Note: the PDK is modified. The flow below ran on ASAP7 with modified .lib files, in which the cells' delays, pin capacitances and power were randomly rescaled. The results are therefore not those of the original ASAP7. The other PDK files (.lef, .gds, wire RC) are unchanged.

===== src/rtl/counter_pkg.sv =====
// counter_pkg: direction and wrap/saturate mode constants shared by the counter files
package counter_pkg;
  localparam logic DIR_UP = 1'b1;
  localparam logic DIR_DOWN = 1'b0;
  localparam int MODE_WRAP = 0;
  localparam int MODE_SAT = 1;
endpackage


===== src/rtl/counter_next_step.sv =====
// counter_next_step: next count, range-end flag and clamped load value (in q/up/load_val, out step_q/at_end/load_q)
module counter_next_step
  import counter_pkg::*;
#(
  parameter int WIDTH = 4,
  parameter int MODULUS = 16,
  parameter int SATURATE = MODE_WRAP
) (
  input  logic [WIDTH-1:0] q,
  input  logic             up,
  input  logic [WIDTH-1:0] load_val,
  output logic [WIDTH-1:0] step_q,
  output logic             at_end,
  output logic [WIDTH-1:0] load_q
);
  localparam logic [WIDTH-1:0] MAX = WIDTH'(MODULUS - 1);
  always_comb begin
    at_end = (up == DIR_UP) ? (q == MAX) : (q == '0);
    step_q = !at_end ? ((up == DIR_UP) ? q + WIDTH'(1) : q - WIDTH'(1)) :
             (SATURATE == MODE_SAT) ? q : ((up == DIR_UP) ? '0 : MAX);
    load_q = (load_val > MAX) ? MAX : load_val;
  end
endmodule


===== src/rtl/mod_updown_counter.sv =====
// mod_updown_counter: mod-N up/down counter (in clk/rst/en/up/load/load_val, out Q/tc/ovf)
module mod_updown_counter
  import counter_pkg::*;
#(
  parameter int WIDTH = 4,
  parameter int MODULUS = 16,
  parameter int SATURATE = MODE_WRAP
) (
  input  logic             clk,
  input  logic             rst,
  input  logic             en,
  input  logic             up,
  input  logic             load,
  input  logic [WIDTH-1:0] load_val,
  output logic [WIDTH-1:0] Q,
  output logic             tc,
  output logic             ovf
);
  if (MODULUS < 2 || MODULUS > 2 ** WIDTH) begin : g_bad_modulus
    $error("mod_updown_counter: MODULUS must be in 2..2**WIDTH");
  end
  logic [WIDTH-1:0] step_q;
  logic [WIDTH-1:0] load_q;
  logic             at_end;
  counter_next_step #(.WIDTH(WIDTH), .MODULUS(MODULUS), .SATURATE(SATURATE)) u_step (
    .q(Q),
    .up(up),
    .load_val(load_val),
    .step_q(step_q),
    .at_end(at_end),
    .load_q(load_q)
  );
  assign tc = en & at_end;
  always_ff @(posedge clk) begin
    if (rst) begin
      Q <= '0;
      ovf <= 1'b0;
    end else if (load) begin
      Q <= load_q;
      ovf <= 1'b0;
    end else if (en) begin
      Q <= step_q;
      ovf <= at_end;
    end else begin
      ovf <= 1'b0;
    end
  end
endmodule

===== config.mk =====
export PLATFORM = asap7
export DESIGN_NAME = mod_updown_counter
export DESIGN_NICKNAME = d
export VERILOG_FILES = /design/src/rtl/counter_pkg.sv /design/src/rtl/counter_next_step.sv /design/src/rtl/mod_updown_counter.sv
export SDC_FILE = /design/constraint.sdc
export NUM_CORES = 1
export LEC_CHECK = 0
export BUFFER_PORTS_ARGS = -buffer_cell BUFx4_ASAP7_75t_R
export CORE_AREA = 1.5 1.5 5.6 5.8
export CORNER = WC
export DETAILED_ROUTE_END_ITERATION = 10
export DIE_AREA = 0 0 7.1 7.3
export GPL_TIMING_DRIVEN = 0
export PLACE_DENSITY = 0.57
export SLEW_MARGIN = 20
export SYNTH_ARGS = -nofsm -noshare
export SYNTH_HDL_FRONTEND = slang
export SYNTH_SLANG_ARGS = --single-unit
export TNS_END_PERCENT = 30
export WC_NLDM_LIB_FILES = /design/modified/asap7sc7p5t_AO_RVT_SS_nldm_211120.lib /design/modified/asap7sc7p5t_INVBUF_RVT_SS_nldm_220122.lib /design/modified/asap7sc7p5t_OA_RVT_SS_nldm_211120.lib /design/modified/asap7sc7p5t_SIMPLE_RVT_SS_nldm_211120.lib /design/modified/asap7sc7p5t_SEQ_RVT_SS_nldm_220123.lib

===== constraint.sdc =====
# times in ps, capacitances in fF
create_clock -name clk -period 380 [get_ports clk]
set_clock_uncertainty 10 [all_clocks]
set_input_delay 57 -clock clk [delete_from_list [all_inputs] [get_ports clk]]
set_output_delay 57 -clock clk [all_outputs]
set_load 3 [all_outputs]

===== asap7_excerpts/config.mk =====
# Some lines of asap7/config.mk
# A value set with ?= is a default, which the design's own settings replace.
export DONT_USE_CELLS          = *x1p*_ASAP7* *xp*_ASAP7*
export DONT_USE_CELLS          += SDF* ICG*
export MIN_ROUTING_LAYER       ?= M2
export MIN_CLK_ROUTING_LAYER   ?= M4
export MAX_ROUTING_LAYER       ?= M7

===== asap7_excerpts/tech.lef =====
# Some lines of asap7/lef/asap7_tech_1x_201209.lef
LAYER M1
  TYPE ROUTING ;
  DIRECTION VERTICAL ;
  PITCH 0.036 ;
  WIDTH 0.018 ;
END M1
LAYER M2
  TYPE ROUTING ;
  DIRECTION HORIZONTAL ;
  WIDTH 0.018 ;
  PITCH 0.045 0.036 ;
END M2
LAYER M3
  TYPE ROUTING ;
  DIRECTION VERTICAL ;
  PITCH 0.036 ;
  WIDTH 0.018 ;
END M3
LAYER M4
  TYPE ROUTING ;
  DIRECTION HORIZONTAL ;
  PITCH 0.048 ;
  WIDTH 0.024 ;
END M4
LAYER M5
  TYPE ROUTING ;
  DIRECTION VERTICAL ;
  PITCH 0.048 ;
  WIDTH 0.024 ;
END M5
LAYER M6
  TYPE ROUTING ;
  DIRECTION HORIZONTAL ;
  PITCH 0.064 ;
  WIDTH 0.032 ;
END M6
LAYER M7
  TYPE ROUTING ;
  DIRECTION VERTICAL ;
  PITCH 0.064 ;
  WIDTH 0.032 ;
  TYPE ROUTING ;
  DIRECTION VERTICAL ;
END M7
# Some lines of asap7/lef/asap7sc7p5t_28_R_1x_220121a.lef
SITE asap7sc7p5t
  CLASS CORE ;
  SIZE 0.054 BY 0.270 ;
END asap7sc7p5t

===== asap7_excerpts/setRC.tcl =====
# Some lines of asap7/setRC.tcl
# Resistance in kohm and capacitance in fF, per um of wire. Final timing uses extracted values instead.
set_layer_rc -layer M2 -resistance 4.62311E-02 -capacitance 1.84542E-01
set_layer_rc -layer M3 -resistance 3.63251E-02 -capacitance 1.53955E-01
set_layer_rc -layer M4 -resistance 2.03083E-02 -capacitance 1.89434E-01
set_layer_rc -layer M5 -resistance 1.93005E-02 -capacitance 1.71593E-01
set_layer_rc -layer M6 -resistance 1.18619E-02 -capacitance 1.76146E-01
set_layer_rc -layer M7 -resistance 1.25311E-02 -capacitance 1.47030E-01
set_wire_rc -signal -resistance 3.23151E-02 -capacitance 1.73323E-01
set_wire_rc -clock -resistance 5.13971E-02 -capacitance 1.44549E-01

===== asap7_excerpts/modified/cells.lib =====
/* Modified .lib (not the original ASAP7 values) */
/* An excerpt, not the whole library; the values are the modified ones that the flow read. Cells:
   for some kinds of gate, the type with the most total area after synthesis of the first run. It
   also covers part of the worst setup path after layout of the first run. Some of that path's arcs
   have their delay table, with only the index points near the path's slews and loads. Further
   tables are examples, with their first few index points only. All files have the units and
   conditions of the first. Other cells, attributes and tables are omitted. */
/* /design/modified/asap7sc7p5t_AO_RVT_SS_nldm_211120.lib (modified) */
library (asap7sc7p5t_AO_RVT_SS_nldm_211120) {
  delay_model : table_lookup;
  capacitive_load_unit (1,ff);
  leakage_power_unit : "1pW";
  time_unit : "1ps";
  voltage_unit : "1V";
  nom_voltage : 0.63;
  lu_table_template (delay_template_7x7_x1) {
    variable_1 : input_net_transition;
    variable_2 : total_output_net_capacitance;
  }
  cell (AO21x1_ASAP7_75t_R) {
    area : 0.08748;
    leakage_power () {
      value : 2169.98;
    }
    pin (Y) {
      direction : output;
      function : "(A1 * A2) + (B)";
      timing () {
        related_pin : "A2";
        timing_sense : positive_unate;
        timing_type : combinational;
        cell_rise (delay_template_7x7_x1) {
          index_1 ("5, 10, 20");
          index_2 ("1.44, 2.88");
          values ( \
            "32.0735, 42.4562", \
            "33.6606, 44.049", \
            "37.1868, 47.5942" \
          );
        }
      }
    }
    pin (A1) {
      direction : input;
      capacitance : 0.607117;
    }
    pin (A2) {
      direction : input;
      capacitance : 0.623337;
    }
    pin (B) {
      direction : input;
      capacitance : 0.624386;
    }
  }
}
/* /design/modified/asap7sc7p5t_INVBUF_RVT_SS_nldm_220122.lib (modified) */
library (asap7sc7p5t_INVBUF_RVT_SS_nldm_211120) {
  lu_table_template (delay_template_7x7_x1) {
    variable_1 : input_net_transition;
    variable_2 : total_output_net_capacitance;
  }
  cell (BUFx2_ASAP7_75t_R) {
    area : 0.0729;
    leakage_power () {
      value : 3111.74;
    }
    pin (Y) {
      direction : output;
      function : "A";
    }
    pin (A) {
      direction : input;
      capacitance : 0.45585;
    }
  }
  cell (BUFx4_ASAP7_75t_R) {
    area : 0.10206;
    pin (Y) {
      direction : output;
      function : "A";
      timing () {
        related_pin : "A";
        timing_sense : positive_unate;
        timing_type : combinational;
        cell_rise (delay_template_7x7_x1) {
          index_1 ("5, 10");
          index_2 ("2.88, 5.76, 11.52");
          values ( \
            "28.4859, 33.552, 42.3172", \
            "29.9566, 35.05, 43.8097" \
          );
        }
      }
    }
    pin (A) {
      direction : input;
      capacitance : 0.460247;
    }
  }
  cell (INVx1_ASAP7_75t_R) {
    area : 0.04374;
    leakage_power () {
      value : 841.518;
    }
    pin (Y) {
      direction : output;
      function : "!A";
      timing () {
        related_pin : "A";
        timing_sense : negative_unate;
        timing_type : combinational;
        cell_rise (delay_template_7x7_x1) {
          index_1 ("10, 20, 40");
          index_2 ("0.72, 1.44");
          values ( \
            "8.42796, 11.8261", \
            "10.9512, 14.4207", \
            "14.5207, 19.3149" \
          );
        }
      }
    }
    pin (A) {
      direction : input;
      capacitance : 0.532465;
    }
  }
}
/* /design/modified/asap7sc7p5t_OA_RVT_SS_nldm_211120.lib (modified) */
library (asap7sc7p5t_OA_RVT_SS_nldm_211120) {
  lu_table_template (delay_template_7x7_x1) {
    variable_1 : input_net_transition;
    variable_2 : total_output_net_capacitance;
  }
  cell (OA211x2_ASAP7_75t_R) {
    area : 0.11664;
    leakage_power () {
      value : 3546.66;
    }
    pin (Y) {
      direction : output;
      function : "(A1 * B * C) + (A2 * B * C)";
      timing () {
        related_pin : "A1";
        timing_sense : positive_unate;
        timing_type : combinational;
        cell_rise (delay_template_7x7_x1) {
          index_1 ("5, 10");
          index_2 ("1.44, 2.88");
          values ( \
            "38.2122, 44.802", \
            "39.6136, 46.1872" \
          );
        }
      }
    }
    pin (A1) {
      direction : input;
      capacitance : 0.574698;
    }
    pin (A2) {
      direction : input;
      capacitance : 0.611382;
    }
    pin (B) {
      direction : input;
      capacitance : 0.463476;
    }
    pin (C) {
      direction : input;
      capacitance : 0.476448;
    }
  }
}
/* /design/modified/asap7sc7p5t_SIMPLE_RVT_SS_nldm_211120.lib (modified) */
library (asap7sc7p5t_SIMPLE_RVT_SS_nldm_211120) {
  lu_table_template (delay_template_7x7_x1) {
    variable_1 : input_net_transition;
    variable_2 : total_output_net_capacitance;
  }
  power_lut_template (power_template_7x7_x1) {
    variable_1 : input_transition_time;
    variable_2 : total_output_net_capacitance;
  }
  cell (AND2x2_ASAP7_75t_R) {
    area : 0.08748;
    leakage_power () {
      value : 3952.31;
    }
    pin (Y) {
      direction : output;
      function : "(A * B)";
      timing () {
        related_pin : "B";
        timing_sense : positive_unate;
        timing_type : combinational;
        cell_rise (delay_template_7x7_x1) {
          index_1 ("10, 20, 40, 80");
          index_2 ("1.44, 2.88, 5.76");
          values ( \
            "20.4531, 24.3738, 31.2601", \
            "22.6751, 26.5849, 33.4954", \
            "27.0166, 30.9106, 37.8058", \
            "33.3743, 37.3832, 44.4107" \
          );
        }
      }
      internal_power () {
        related_pin : "B";
        rise_power (power_template_7x7_x1) {
          index_1 ("5, 10");
          index_2 ("1.44, 2.88");
          values ( \
            "0.156898, 0.163735", \
            "0.154979, 0.161363" \
          );
        }
      }
    }
    pin (A) {
      direction : input;
      capacitance : 0.599645;
    }
    pin (B) {
      direction : input;
      capacitance : 0.65712;
    }
  }
  cell (FAx1_ASAP7_75t_R) {
    area : 0.20412;
    leakage_power () {
      value : 3104;
    }
    pin (CON) {
      direction : output;
      function : "(!A * !B) + (!A * !CI) + (!B * !CI)";
      timing () {
        related_pin : "A";
        timing_sense : negative_unate;
        timing_type : combinational;
        cell_rise (delay_template_7x7_x1) {
          index_1 ("5, 10");
          index_2 ("0.72, 1.44, 2.88");
          values ( \
            "22.929, 30.2643, 44.8115", \
            "24.2684, 31.6261, 46.2081" \
          );
        }
      }
    }
    pin (SN) {
      direction : output;
      function : "(A * B * !CI) + (A * !B * CI) + (!A * B * CI) + (!A * !B * !CI)";
    }
    pin (A) {
      direction : input;
      capacitance : 1.51328;
    }
    pin (B) {
      direction : input;
      capacitance : 1.65579;
    }
    pin (CI) {
      direction : input;
      capacitance : 1.25649;
    }
  }
  cell (NAND2x1_ASAP7_75t_R) {
    area : 0.08748;
    leakage_power () {
      value : 968.905;
    }
    pin (Y) {
      direction : output;
      function : "(!A) + (!B)";
      timing () {
        related_pin : "A";
        timing_sense : negative_unate;
        timing_type : combinational;
        cell_rise (delay_template_7x7_x1) {
          index_1 ("5, 10");
          index_2 ("0.72, 1.44");
          values ( \
            "11.3222, 14.9123", \
            "12.5658, 16.1867" \
          );
        }
      }
    }
    pin (A) {
      direction : input;
      capacitance : 0.850907;
    }
    pin (B) {
      direction : input;
      capacitance : 0.850488;
    }
  }
  cell (OR4x1_ASAP7_75t_R) {
    area : 0.10206;
    leakage_power () {
      value : 1322.18;
    }
    pin (Y) {
      direction : output;
      function : "(A) + (B) + (C) + (D)";
      timing () {
        related_pin : "D";
        timing_sense : positive_unate;
        timing_type : combinational;
        cell_fall (delay_template_7x7_x1) {
          index_1 ("40, 80");
          index_2 ("0.72, 1.44");
          values ( \
            "59.7472, 65.7562", \
            "64.9552, 71.0408" \
          );
        }
      }
    }
    pin (A) {
      direction : input;
      capacitance : 0.648166;
    }
    pin (B) {
      direction : input;
      capacitance : 0.59656;
    }
    pin (C) {
      direction : input;
      capacitance : 0.591848;
    }
    pin (D) {
      direction : input;
      capacitance : 0.614187;
    }
  }
  cell (XNOR2x2_ASAP7_75t_R) {
    area : 0.16038;
    leakage_power () {
      value : 3148.76;
    }
    pin (Y) {
      direction : output;
      function : "(A * B) + (!A * !B)";
      timing () {
        related_pin : "A";
        timing_sense : positive_unate;
        timing_type : combinational;
        when : "B";
        cell_rise (delay_template_7x7_x1) {
          index_1 ("5, 10");
          index_2 ("1.44, 2.88");
          values ( \
            "27.0698, 32.0655", \
            "28.1932, 33.1907" \
          );
        }
      }
      internal_power () {
        related_pin : "B";
        when : "!A";
        rise_power (power_template_7x7_x1) {
          index_1 ("5, 10, 20");
          index_2 ("1.44, 2.88, 5.76");
          values ( \
            "0.402315, 0.408054, 0.413611", \
            "0.398633, 0.404252, 0.40983", \
            "0.395002, 0.400654, 0.406259" \
          );
        }
      }
    }
    pin (A) {
      direction : input;
      capacitance : 0.866103;
    }
    pin (B) {
      direction : input;
      capacitance : 0.824439;
    }
  }
}
/* /design/modified/asap7sc7p5t_SEQ_RVT_SS_nldm_220123.lib (modified) */
library (asap7sc7p5t_SEQ_RVT_SS_nldm_220123) {
  lu_table_template (delay_template_7x7) {
    variable_1 : input_net_transition;
    variable_2 : total_output_net_capacitance;
  }
  power_lut_template (passive_power_template_7x1) {
    variable_1 : input_transition_time;
  }
  cell (DFFHQNx1_ASAP7_75t_R) {
    area : 0.2916;
    leakage_power () {
      value : 5792.76;
    }
    pin (QN) {
      direction : output;
      function : "IQN";
      timing () {
        related_pin : "CLK";
        timing_sense : non_unate;
        timing_type : rising_edge;
        cell_fall (delay_template_7x7) {
          index_1 ("10, 20");
          index_2 ("1.44, 2.88, 5.76");
          values ( \
            "67.2011, 78.3284, 94.5166", \
            "70.2771, 81.3963, 97.591" \
          );
        }
      }
    }
    pin (CLK) {
      direction : input;
      capacitance : 0.415373;
      internal_power () {
        when : "(!D * !QN)";
        fall_power (passive_power_template_7x1) {
          index_1 ("5, 10, 20");
          values ( \
            "0.410685, 0.408771, 0.405043" \
          );
        }
      }
    }
    pin (D) {
      direction : input;
      capacitance : 0.487995;
    }
    ff (IQN,IQNN) {
      clocked_on : "CLK";
      next_state : "!D";
    }
  }
}

The following results are with the modified .lib, not the original.
### Word level (Yosys, flattened, before mapping)

Cells that the tools add are included.

| storage, ports and cells | value |
|---|---|
| flip-flop bits (word level) | 5 |
| word-level logic and storage cells | 16 |

| cells by class | value |
|---|---|
| $add $sub $neg | 2 |
| equality and inequality tests | 1 |
| mux-type cells | 6 |
| bitwise operators | 2 |
| reduce and logical (&&, ||, !) cells | 3 |

Operators with widths:

| cell | count |
|---|---|
| two-way mux 4 bit | 5 |
| adder 4 x 1 -> 4 bit (second input constant) | 1 |
| equality test 4 bit (second input constant) | 1 |
| zero test 4 bit | 1 |
| subtractor 4 x 1 -> 4 bit (second input constant) | 1 |
| OR reduction 3 bit | 1 |
| nonzero test 2 bit | 1 |
| AND 1 bit | 1 |
| two-way mux 1 bit | 1 |
| NOT 1 bit | 1 |

### Logic depth before layout (Yosys ltp)

Gate-level depths: netlist of the first run.

| logic depth | value |
|---|---|
| depth in word-level cells | 5 |
| mapped depth | 6 |

### Hierarchy

Synthesis of the first run repeated with hierarchy kept, for this count alone.

| unflattened totals | value |
|---|---|
| cells, all modules | 49 |
| area total of the unflattened synthesis | 5.380 µm² |

Modules (own cells, without submodules):

| module | instances | cells an instance | area an instance (µm²) | seq. area each (µm²) |
|---|---|---|---|---|
| mod_updown_counter | 1 | 31 | 3.601 | 1.458 |
| counter_next_step | 1 | 18 | 1.779 | 0.000 |

### Worst setup path after synthesis of the first run

OpenSTA, ideal clock, no wires.

| path | value |
|---|---|
| path kind | register to register |
| start | reg Q[0] |
| end | reg Q[2] |
| setup time | 9.2 ps |
| arrival | 301.0 ps |
| setup slack | 59.8 ps |
| cell stages (with the launch flop) | 7 |
| buffers on the path | 0 |
| clock period less this slack | 320.2 ps |
| cell sequence | DFFHQNx1 -> INVx1 -> FAx1 -> XOR2x2 -> AND2x2 -> XNOR2x2 -> OA211x2 |

| between the ends | value |
|---|---|
| longest elaborated chain between the ends | 5 |
| elaborated cells between the ends (all ways) | 9 |
| those cells by class | add/sub (2); eq/ne (1); mux (5); reduce/logical (1) |

RTL lines:

| what | RTL line | RTL |
|---|---|---|
| from (decl) | mod_updown_counter.sv:15 | `output logic [WIDTH-1:0] Q,` |
| from (signal assigned) | mod_updown_counter.sv:39 | `Q <= load_q;` |
| from (signal assigned) | mod_updown_counter.sv:42 | `Q <= step_q;` |
| subtractor 4 x 1 -> 4 bit (tied with other cells) | counter_next_step.sv:19 | `step_q = !at_end ? ((up == DIR_UP) ? q + WIDTH'(1) : q - WIDTH'(1)) :` |
| two-way mux 4 bit / two-way mux 1 bit (equally long branches) | counter_next_step.sv:19, counter_next_step.sv:18 |  |
| two-way mux 4 bit (*) | counter_next_step.sv:19 |  |
| two-way mux 4 bit (*) | mod_updown_counter.sv:41 | `end else if (en) begin` |
| two-way mux 4 bit (*) | mod_updown_counter.sv:38 | `end else if (load) begin` |

Mark *: on every way between the ends. The rest lies on a longest branch, timed or not. The select of a mux whose other input is x is not followed.
A chain may end at the register's enable or synchronous reset.

### Worst setup path in the final report of the first run

| path | value |
|---|---|
| start | reg Q[0] |
| end | out tc |

| between the ends | value |
|---|---|
| longest elaborated chain between the ends | 3 |
| elaborated cells between the ends (all ways) | 4 |
| those cells by class | eq/ne (1); mux (1); bitwise (1); reduce/logical (1) |

RTL lines:

| what | RTL line | RTL |
|---|---|---|
| equality test 4 bit / zero test 4 bit (equally long branches) | counter_next_step.sv:18 | `at_end = (up == DIR_UP) ? (q == MAX) : (q == '0);` |
| two-way mux 1 bit (*) | counter_next_step.sv:18 |  |
| AND 1 bit (*) | mod_updown_counter.sv:33 | `assign tc = en & at_end;` |
| to (decl) | mod_updown_counter.sv:16 | `output logic tc,` |

Mark *: on every way between the ends. The rest lies on a longest branch, timed or not.

### Cells and area after synthesis of the first run, for the excerpt's cell types

Cells by type:

| cell type | count | total area (µm²) |
|---|---|---|
| DFFHQNx1 | 5 | 1.458 |
| AND2x2 | 7 | 0.612 |
| XNOR2x2 | 3 | 0.481 |
| INVx1 | 9 | 0.394 |
| AO21x1 | 4 | 0.350 |
| OA211x2 | 2 | 0.233 |
| FAx1 | 1 | 0.204 |
| OR4x1 | 1 | 0.102 |
| NAND2x1 | 1 | 0.087 |
| BUFx2 | 1 | 0.073 |
| types not in the excerpt (8) | 10 | 1.094 |
| total | 44 | 5.088 |

### Slew, load and delay along the final worst setup path of the first run

With extracted wires. A load is pins plus wire; the timer also models wire resistance, so a delay can differ from the table's value at that load.

| start of the path | value |
|---|---|
| path kind | register to output |
| launch clock arrival | 42.2 ps |

Arcs:

| cell type | arc | edge in and out | wire delay to the input (ps) | input transition (ps) | load capacitance (fF) | arc delay (ps) | arrival at the output (ps) |
|---|---|---|---|---|---|---|---|
| DFFHQNx1 | CLK->QN | rise->fall | 0.0 | 14.7 | 5.13 | 92.2 | 134.4 |
| OR4x1 | D->Y | fall->fall | 0.5 | 67.2 | 0.56 | 62.0 | 196.8 |
| INVx1 | A->Y | fall->rise | 0.0 | 20.0 | 0.70 | 10.9 | 207.7 |
| AO21x1 | A2->Y | rise->rise | 0.1 | 11.8 | 1.58 | 35.3 | 243.0 |
| AND2x2 | B->Y | rise->rise | 0.2 | 31.8 | 0.52 | 22.7 | 265.9 |
| BUFx4 | A->Y | rise->rise | 0.0 | 8.8 | 3.36 | 30.3 | 296.2 |

| end of the path | value |
|---|---|
| arrival | 296.6 ps |
| required time | 313.0 ps |
| setup slack | 16.4 ps |

The following results are with the modified .lib, not the original.
==> results of run 1 <==
-- cell type report --
cell class | instances | area (sq um)
timing repair buffer | 13 | 1.327
clock buffer | 4 | 0.2916
buffer | 1 | 0.07290
tap | 30 | 0.8748
sequential | 5 | 1.458
multi-input combinational | 29 | 3.164
inverter | 9 | 0.3937
fill | 95 | 8.821
-- through the flow --
step                utilization [%]  setup WS (ps)  hold slack (ps)  std cells  total power, mW
floorplan                         -          59.78            64.82         44          0.02449
global placement              44.44          62.77            94.83         87          0.02857
detailed placement            44.44          62.40            94.69         87          0.02855
CTS                           46.22          15.06            48.08         91          0.04017
global route                  46.22          4.791            49.43         91          0.04149
finish                        46.22          16.40            47.38         91          0.03993
-- where the power goes --
| part | internal (mW) | switching (mW) | total, mW | leakage [nW] |
|---|---|---|---|---|
| Clock | 0.00715 | 0.00460 | 0.0118 | 6.22 |
| Combinational | 0.00845 | 0.00581 | 0.0144 | 109 |
| Sequential | 0.0123 | 0.00149 | 0.0138 | 25.8 |
| Total | 0.0279 | 0.0119 | 0.0399 | 141 |
-- sequential cells by signal, indices dropped and copies added, names as in the netlist --
signal,count
Q,4
ovf,1
-- path summary, 6_finish.rpt --
path         start   end  slack, ps  cells past startpoint
min            rst  Q[1]         47                      3
max           Q[0]    tc         16                      5
min reg2reg   Q[1]  Q[3]        122                      3
max reg2reg   Q[0]  Q[2]         64                      6
-- critical path, cell delays in order (launching register included) --
cell and delay (ps):
DFFHQNx1 92, OR4x1 62, INVx1 11, AO21x1 35, AND2x2 23, BUFx4 30
-- cell usage after synthesis, types with 2 or more instances --
cell      count  area (sq um)
OAI21x1       2        0.2333
XNOR2x2       3        0.4811
AND2x2        7        0.6124
AO21x1        4        0.3499
OA211x2       2        0.2333
OA21x2        2        0.2041
DFFHQNx1      5         1.458
INVx1         9        0.3937
-- kinds of logic (layout without fill, tap and decap cells) --
| kind of cell | after synthesis | in the layout |
|---|---|---|
| AOI/OAI and AO/OA | 11 | 11 |
| buffers and inverters | 10 | 27 |
| and+or+nand+nor | 13 | 13 |
| DFF | 5 | 5 |
| adders and majority gates | 1 | 1 |
| xor gates and xnor gates | 4 | 4 |
-- metal layers --
layer  vias up  part of all wire, %
M7           -                    0
M6           0                    0
M5           0                  2.9
M4           6                   18
M3          21                   35
M2         201                   43
M1         175                    -
==> flow_metrics.env, run 1 <==
export IMPL_status="complete, no violations"
export IMPL_synth_simple_gate_area_share_pct=23.21
export IMPL_crit_arrival_ps=297
export IMPL_timing_max_transition_violations_final=0
export IMPL_cts_htree_levels=1
export IMPL_clock_insertion_delay_at_the_later_pin_of_the_skew_report_ps=43
export IMPL_synth_adder_area_share_pct=4.011
export IMPL_synth_main_ff_cell="DFFHQNx1"
export IMPL_setup_tns_ps=0
export IMPL_ctsHoldBuffers=0
export IMPL_proportion_of_layout_cells_with_a_drive_suffix_above_1_pct=55.74
export IMPL_vias=403
export IMPL_cts_repair_resize_count=0
export IMPL_drt_vias_per_instance=4.429
export IMPL_grt_util_m3_pct=3.720
export IMPL_critical_path_required_ps=313
export IMPL_drt_iter0_markers=9
export IMPL_place_detailed_hpwl_um=84.70
export IMPL_cts_root_buffer="BUFx2"
export IMPL_via_count_of_the_first_global_routing_pass=366
export IMPL_setup_viol_count_final=0
export IMPL_m2_length_um=44
export IMPL_synth_sequential_area_ratio_pct=28.65
export IMPL_m4_wirelength_um=18
export IMPL_chipHeight_um=7.300
export IMPL_post_dp_cell_area_sq_um=7.290
export IMPL_postSynthNetCount=54
export IMPL_rsz0062_at_grt="no"
export IMPL_worst_setup_path_type="flop to output pin"
export IMPL_synthXorXnorAreaFrac_pct=12.61
export IMPL_clkTransAtPathRegs_ps=15
export IMPL_worstHoldPathType="input port to flop"
export IMPL_grt_first_pass_wirelength_um=170
export IMPL_antennaDiodeCount=0
export IMPL_fp_coreArea_sq_um=16.40
export IMPL_leakagePower_nw=140.5
export IMPL_power_per_cell_area_nw_per_um2=5266
export IMPL_busiest_layer="M2"
export IMPL_critical_path_peak_fanout=6
export IMPL_cts_buffers=3
export IMPL_ios=15
export IMPL_post_synth_instance_area_sq_um=5.088
export IMPL_pin_count_of_the_biggest_net_entering_global_routing=8
export IMPL_cts_setup_buffers=0
export IMPL_period_share_pct=95.68
export IMPL_port_buffers=13
export IMPL_final_design_area_no_fill_sq_um=7.582
export IMPL_route_antenna_remaining_nets=0
export IMPL_ys_seq_elements=5
export IMPL_wl_per_cell_um=1.121
export IMPL_synthesized_area_fraction_occupied_by_ao_oa_aoi_and_oai_cells_pct=22.35
export IMPL_routabilityCongestion=0.4749
export IMPL_clock_sink_count=5
export IMPL_tritoncts_clock_tree="done"
export IMPL_detailedRoute_firstPassIterationCount=2
export IMPL_layout_commonest_cell="BUFx4"
export IMPL_synth_warnings=1
export IMPL_synthDistinctLibCells=18
export IMPL_route_m3_wl_um=36
export IMPL_design_die_area_sq_um=51.83
export IMPL_max_clock_path_buffers=2
export IMPL_relSlewSlack_pct=75.60
export IMPL_die_width_um=7.100
export IMPL_async_flop_share_pct=0
export IMPL_initial_utilization_pct=31.02
export IMPL_drcViolationCount=0
export IMPL_worst_ir_drop_vdd_mv=1.173
export IMPL_worstSetupEndpointType="output pin"
export IMPL_finalWirelength_um=102
export IMPL_drv_cap=0
export IMPL_combinational_family_with_the_most_area_after_synthesis="simple AND/OR/NAND/NOR gates"
export IMPL_globalRoutem4Util_pct=2.595
export IMPL_start_kind="flop"
export IMPL_hold_viol=0
export IMPL_gr_usage_m2_pct=5.969
export IMPL_overflow=0
export IMPL_flow_area_growth_from_synthesis_pct=49.01
export IMPL_tightestPinTransition_ps=78.08
export IMPL_layout_common_cells="BUFx4, INVx1, AND2x2"
export IMPL_rows=15
export IMPL_post_route_min_period_ps=363.6
export IMPL_max_freq_mhz=2750
export IMPL_postSynthAreaPerCell_sq_um=0.1156
export IMPL_track_usage_pct=2.733
export IMPL_postSynthCellCount=44
export IMPL_nNetsFinal=72
Note: power is estimated with default switching activity, not from simulation.
==> run 2, diff against run 1 <==
PLACE_DENSITY = 0.58   (was 0.57)
SYNTH_HIERARCHICAL = 1   (was unset)
SYNTH_MINIMUM_KEEP_SIZE = 0   (was unset)
clock period = 381 ps   (was 380 ps; I/O delays follow)
The following results are with the modified .lib, not the original.
==> run 2 against run 1 <==
Net effect: first-iteration DRC count unchanged; cell area down 1.5%; setup slack worse by 3.1 ps; clock power is essentially flat; synthesized area rose by 5.7%; highest routed layer unchanged; clock-buffer cell count stayed put; largest cell class unchanged; via count rose by 1.7%; synthesized cell count rose by 11%; sequential power decreased by 7%; flip-flop and latch count unchanged; wire length decreased by 7.8%; largest power group unchanged; final cell count rose by 1.1%.
==> flow_metrics.env, run 2 <==
export IMPL_max_clock_path_buffers=2
export IMPL_cellInternalPower_mw=0.02757
export IMPL_clock_sink_count=5
export IMPL_initial_utilization_pct=32.80
export IMPL_hold_worst_slack_ps=43.67
export IMPL_power_per_cell_area_nw_per_um2=5257
export IMPL_post_synth_instance_area_sq_um=5.380
export IMPL_critical_path_required_ps=314
export IMPL_largest_register_ffs=4
export IMPL_antennaDiodeCount=0
export IMPL_synth_simple_gate_area_share_pct=30.35
export IMPL_regToRegStartpoint="Q[0]"
export IMPL_tritoncts_clock_tree="done"
export IMPL_flow_area_growth_from_synthesis_pct=38.75
export IMPL_register_area_sq_um=1.458
export IMPL_synthXorXnorAreaFrac_pct=9.214
export IMPL_ctsHoldBuffers=0
export IMPL_worstSetupEndpointType="output pin"
export IMPL_wl_per_cell_um=1.022
export IMPL_cts_htree_levels=1
export IMPL_sw_frac_of_total_pct=29.41
export IMPL_overflow=0
export IMPL_worst_ir_drop_vdd_mv=0.8125
export IMPL_cts_repair_resize_count=0
export IMPL_drt_vias_per_instance=4.457
export IMPL_pin_count_of_the_biggest_net_entering_global_routing=10
export IMPL_min_delay_start="rst"
export IMPL_synth_sequential_area_ratio_pct=27.10
export IMPL_die_width_um=7.100
export IMPL_tightestPinTransition_ps=61.95
export IMPL_critical_path_peak_fanout=5
export IMPL_synth_warnings=33
export IMPL_cts_root_buffer="BUFx2"
export IMPL_worst_setup_path_type="flop to output pin"
export IMPL_route_antenna_remaining_nets=0
export IMPL_routabilityCongestion=0.4948
export IMPL_chipHeight_um=7.300
export IMPL_grt_first_pass_wirelength_um=158
export IMPL_synth_main_ff_cell="DFFHQNx1"
export IMPL_timing_max_transition_violations_final=0
export IMPL_track_usage_pct=2.518
export IMPL_post_route_min_period_ps=367.7
export IMPL_max_freq_mhz=2720
export IMPL_multiInputGateArea_sq_um=3.003
export IMPL_postSynthAreaPerCell_sq_um=0.1098
export IMPL_vias=410
export IMPL_synthDistinctLibCells=15
export IMPL_hold_viol=0
export IMPL_crit_arrival_ps=301
export IMPL_timing_critical_path_from="Q[2]"
export IMPL_start_kind="flop"
export IMPL_layout_common_cells="INVx1, BUFx4, BUFx2"
export IMPL_via_count_of_the_first_global_routing_pass=412
export IMPL_synth_adder_area_share_pct=3.794
export IMPL_nNetsFinal=73
export IMPL_share_of_total_power_in_sequential_cells_pct=32.6
export IMPL_rsz0062_at_grt="no"
export IMPL_cts_setup_buffers=0
export IMPL_ios=15
export IMPL_yosys_top_cells_count="INVx1, NOR2x1, AND2x2, DFFHQNx1"
export IMPL_regMostFlops="Q"
export IMPL_finalNonFillerCells=92
export IMPL_design_die_area_sq_um=51.83
export IMPL_drv_cap=0
export IMPL_fp_coreArea_sq_um=16.40
export IMPL_relSlewSlack_pct=80.64
export IMPL_status="complete, no violations"
export IMPL_drcViolationCount=0
export IMPL_rows=15
export IMPL_fillCellCount=108
export IMPL_combinational_family_with_the_most_area_after_synthesis="simple AND/OR/NAND/NOR gates"
export IMPL_clock_insertion_delay_at_the_later_pin_of_the_skew_report_ps=42
export IMPL_async_flop_share_pct=0
export IMPL_setup_tns_ps=0
export IMPL_synth_area_leader_cell="DFFHQNx1"
export IMPL_worstHoldPathType="input port to flop"
export IMPL_finalWirelength_um=94
export IMPL_postSynthNetCount=59
export IMPL_total_switching_power_mw=0.01154
export IMPL_synth_largest_type_area_fraction_pct=27.10
export IMPL_setup_viol_count_final=0
export IMPL_leakagePower_nw=135.7
export IMPL_postSynthCellCount=49
export IMPL_power_frac_comb_pct=38.0
export IMPL_drt_iter0_markers=9
export IMPL_detailedRoute_firstPassIterationCount=2
export IMPL_cell_with_the_most_instances_after_synthesis="INVx1"
export IMPL_port_buffers=9
export IMPL_synthesized_area_fraction_occupied_by_ao_oa_aoi_and_oai_cells_pct=12.47
export IMPL_proportion_of_layout_cells_with_a_drive_suffix_above_1_pct=51.61
export IMPL_cts_buffers=3
export IMPL_ys_top_cells_by_area="DFFHQNx1, NOR2x1, INVx1"
export IMPL_power_frac_clock_pct=29.4
export IMPL_layout_commonest_cell="INVx1"
export IMPL_period_share_pct=96.51
export IMPL_ys_seq_elements=5
export IMPL_clkTransAtPathRegs_ps=15
export IMPL_largest_registers="Q x4, ovf x1"
export IMPL_place_detailed_instances=88
export IMPL_place_detailed_hpwl_um=81.70
==> run 2: cells by family after synthesis <==
kind of cell | Yosys count
compound gates | 6
xor+xnor | 3
fa+ha+maj | 1
buf+inv | 16
flops | 5
simple gates | 18
==> run 2: per-stage QoR <==
stage	instance area, sq um	util (%)	power (mW)	worst slack (ps)
final	7.465	45.51	0.03924	13.29
after floorplan	5.380	-	0.02488	14.86
after global routing	7.465	45.51	0.04080	0.1854
after CTS	7.465	45.51	0.03945	12.32
after detailed placement	7.173	43.73	0.02801	25.15
after global placement	7.173	43.73	0.02799	24.48
==> run 2: critical path: stages, from the launching register on <==
cell and delay, ps:
DFFHQNx1 70, INVx1 27, OR5x1 71, INVx1 11, AO21x2 25, AND2x2 22, BUFx4 31
==> run 2: path summary, 6_finish.rpt <==
path,to,slack (ps),cells past startpoint
setup / recovery,tc,13,6
hold / removal,ovf,44,3
setup reg to reg,Q[2],23,7
hold reg to reg,ovf,136,4
==> run 2: power by group through the flow <==
stage               clock network, mW  registers [mW]  logic, mW
CTS                            0.0116          0.0128     0.0151
detailed placement                  0          0.0130     0.0150
floorplan                           0          0.0130     0.0119
finish                         0.0115          0.0128     0.0149
global route                   0.0123          0.0128     0.0156
global placement                    0          0.0130     0.0150
==> run 2: layout make-up <==
type / instances / share of cell area (%)
Inverter: 11 / 6.445
Multi-Input combinational cell: 28 / 40.23
Clock buffer: 4 / 3.906
Sequential cell: 5 / 19.53
Timing Repair Buffer: 9 / 12.30
Buffer: 5 / 5.859
Tap cell: 30 / 11.72
==> run 2: per-layer routing <==
layer | vias up | wire length, um | global-route usage [%]
M7 | - | 0 | 0
M6 | 0 | 0 | 0
M5 | 0 | 6 | 2.036
M4 | 9 | 9 | 1.541
M3 | 28 | 35 | 4.351
M2 | 201 | 42 | 4.619
M1 | 172 | - | -
==> run 3, diff against run 2 <==
ABC_CLOCK_PERIOD_IN_PS = 300   (was unset)
PLACE_DENSITY = 0.6   (was 0.58)
clock period = 300 ps   (was 381 ps; I/O delays follow)
The following results are with the modified .lib, not the original.
==> run 3 against run 2 <==
Net effect: the flow now finishes with violations (negative setup slack); flip-flop and latch count stayed put; final cell count is 6.5% higher; hold slack lost 13 ps; setup slack got worse by 50 ps; sequential power is 27% higher; non-clock buffer count increased by 6; first-iteration DRC count decreased by 56%; critical path depth grew 1; global-route usage rose by 0.20 points; sequential share of layout area shrank 1.7 points; clock-buffer cell count is the same; critical endpoint is now Q[2]; highest routed layer unchanged.
==> flow_metrics.env, run 3 (synthesis results as in run 2) <==
export IMPL_status="finished, violations left"
export IMPL_violated_checks="negative setup slack"
export IMPL_period_share_pct=112.1
export IMPL_route_antenna_remaining_nets=0
export IMPL_finalWorstSetupSlack_ps=-36.22
export IMPL_worst_ir_drop_vdd_mv=1.165
export IMPL_track_usage_pct=2.718
export IMPL_r2r_slack_ps=-36
export IMPL_timing_max_transition_violations_final=0
export IMPL_antennaDiodeCount=0
export IMPL_rows=15
export IMPL_cells_along_the_critical_path="INVx2 > FAx1 > XNOR2x2 > XNOR2x2 > AND2x2 > OR3x1 > OA211x2"
export IMPL_hold_viol=0
export IMPL_via_count_of_the_first_global_routing_pass=407
export IMPL_min_delay_start="rst"
export IMPL_timing_critical_path_from="Q[0]"
export IMPL_routabilityCongestion=0.4666
export IMPL_setup_tns_ps=-104.3
export IMPL_final_core_utilization_pct=49.96
export IMPL_nNetsFinal=79
export IMPL_layout_common_cells="INVx1, BUFx2, BUFx4"
export IMPL_pin_count_of_the_biggest_net_entering_global_routing=10
export IMPL_final_design_area_no_fill_sq_um=8.194
export IMPL_drt_iter0_markers=4
export IMPL_power_total_mw=0.05260
export IMPL_vias=415
export IMPL_largest_register_ffs=4
export IMPL_chipHeight_um=7.300
export IMPL_grt_first_pass_wirelength_um=173
export IMPL_finalNonFillerCells=98
export IMPL_worstHoldPathType="input port to flop"
export IMPL_worst_path_most_repeated_cell="XNOR2x2"
export IMPL_crit_family="XOR/XNOR gates"
export IMPL_overflow=0
export IMPL_post_route_min_period_ps=336.2
export IMPL_place_detailed_instances=88
export IMPL_critical_path_peak_fanout=6
export IMPL_max_freq_mhz=2974
export IMPL_initial_utilization_pct=32.80
export IMPL_flow_area_growth_from_synthesis_pct=52.30
export IMPL_design_die_area_sq_um=51.83
export IMPL_cts_root_buffer="BUFx2"
export IMPL_cts_htree_levels=1
export IMPL_die_width_um=7.100
export IMPL_regMostFlops="Q"
export IMPL_leakagePower_nw=166.6
export IMPL_cpMaxStageDelayCell="DFFHQNx1"
export IMPL_wl_per_cell_um=1.010
export IMPL_regToRegStartpoint="Q[0]"
export IMPL_clock_sink_count=5
export IMPL_cp_slowest_stage_delay_ps=70
export IMPL_largest_registers="Q x4, ovf x1"
export IMPL_detailedRoute_firstPassIterationCount=2
export IMPL_tritoncts_clock_tree="done"
export IMPL_ctsHoldBuffers=0
export IMPL_ios=15
export IMPL_place_detailed_hpwl_um=77.70
export IMPL_drcViolationCount=0
export IMPL_tightestPinTransition_ps=46.58
export IMPL_max_clock_path_buffers=2
export IMPL_drt_vias_per_instance=4.235
export IMPL_drv_cap=0
export IMPL_start_kind="flop"
export IMPL_port_buffers=9
export IMPL_fp_coreArea_sq_um=16.40
export IMPL_crit_arrival_ps=361
export IMPL_relSlewSlack_pct=85.44
export IMPL_clkTransAtPathRegs_ps=15
export IMPL_worstSetupEndpointType="flop"
export IMPL_rsz0062_at_grt="yes"
export IMPL_clock_insertion_delay_at_the_later_pin_of_the_skew_report_ps=42
export IMPL_critical_path_required_ps=325
export IMPL_cts_buffers=3
export IMPL_worst_setup_path_type="flop to flop"
export IMPL_power_per_cell_area_nw_per_um2=6419
export IMPL_critical_path_n_buffers_inverters=1
export IMPL_post_dp_cell_area_sq_um=7.217
export IMPL_proportion_of_layout_cells_with_a_drive_suffix_above_1_pct=60.29
export IMPL_finalWirelength_um=99
export IMPL_setup_viol_count_final=3
[run 3: timing repair]
item,4_1_cts,5_1_grt
pin swaps,2,1
endpoints found under the hold margin,0,0
setup buffers,5,1
gates resized for setup,2,0
endpoints found under the setup margin,3,3
[run 3: metrics by stage]
| step | worst slack, ps | hold slack (ps) |
|---|---|---|
| finish | -36.22 | 30.92 |
| global route | -43.02 | 31.53 |
| CTS | -35.81 | 31.25 |
| detailed placement | -36.59 | 76.94 |
| global placement | -37.14 | 76.83 |
| floorplan | -36.58 | 47.75 |
[run 3: area by class of cell]
type,count,area [sq um]
buffer,5,0.4374
sequential,5,1.458
fill,101,8.209
inverter,11,0.5249
timing repair buffer,15,1.604
multi-input combinational,28,3.003
clock buffer,4,0.2916
tap,30,0.8748
[run 3: tightest hold or removal path, cell delays in order]
cell    delay, ps
BUFx4          23
INVx1          13
AND3x1         18
[run 3: worst paths after layout]
check | to | cells past startpoint
setup / recovery | Q[2] | 7
hold / removal | ovf | 3
setup reg to reg | Q[2] | 7
hold reg to reg | Q[3] | 3
[run 3: layer usage]
metal / vias to the layer above / wire, um / track usage [%]
M1: 185 / - / -
M2: 208 / 45 / 5.961
M3: 15 / 40 / 4.098
M4: 7 / 8 / 1.460
M5: 0 / 6 / 2.036
M6: 0 / 0 / 0
M7: - / 0 / 0
[run 3: where the power goes]
part / switching (mW) / internal, mW
clock network: 0.00553 / 0.00905
registers: 0.000730 / 0.0155
logic: 0.00905 / 0.0126
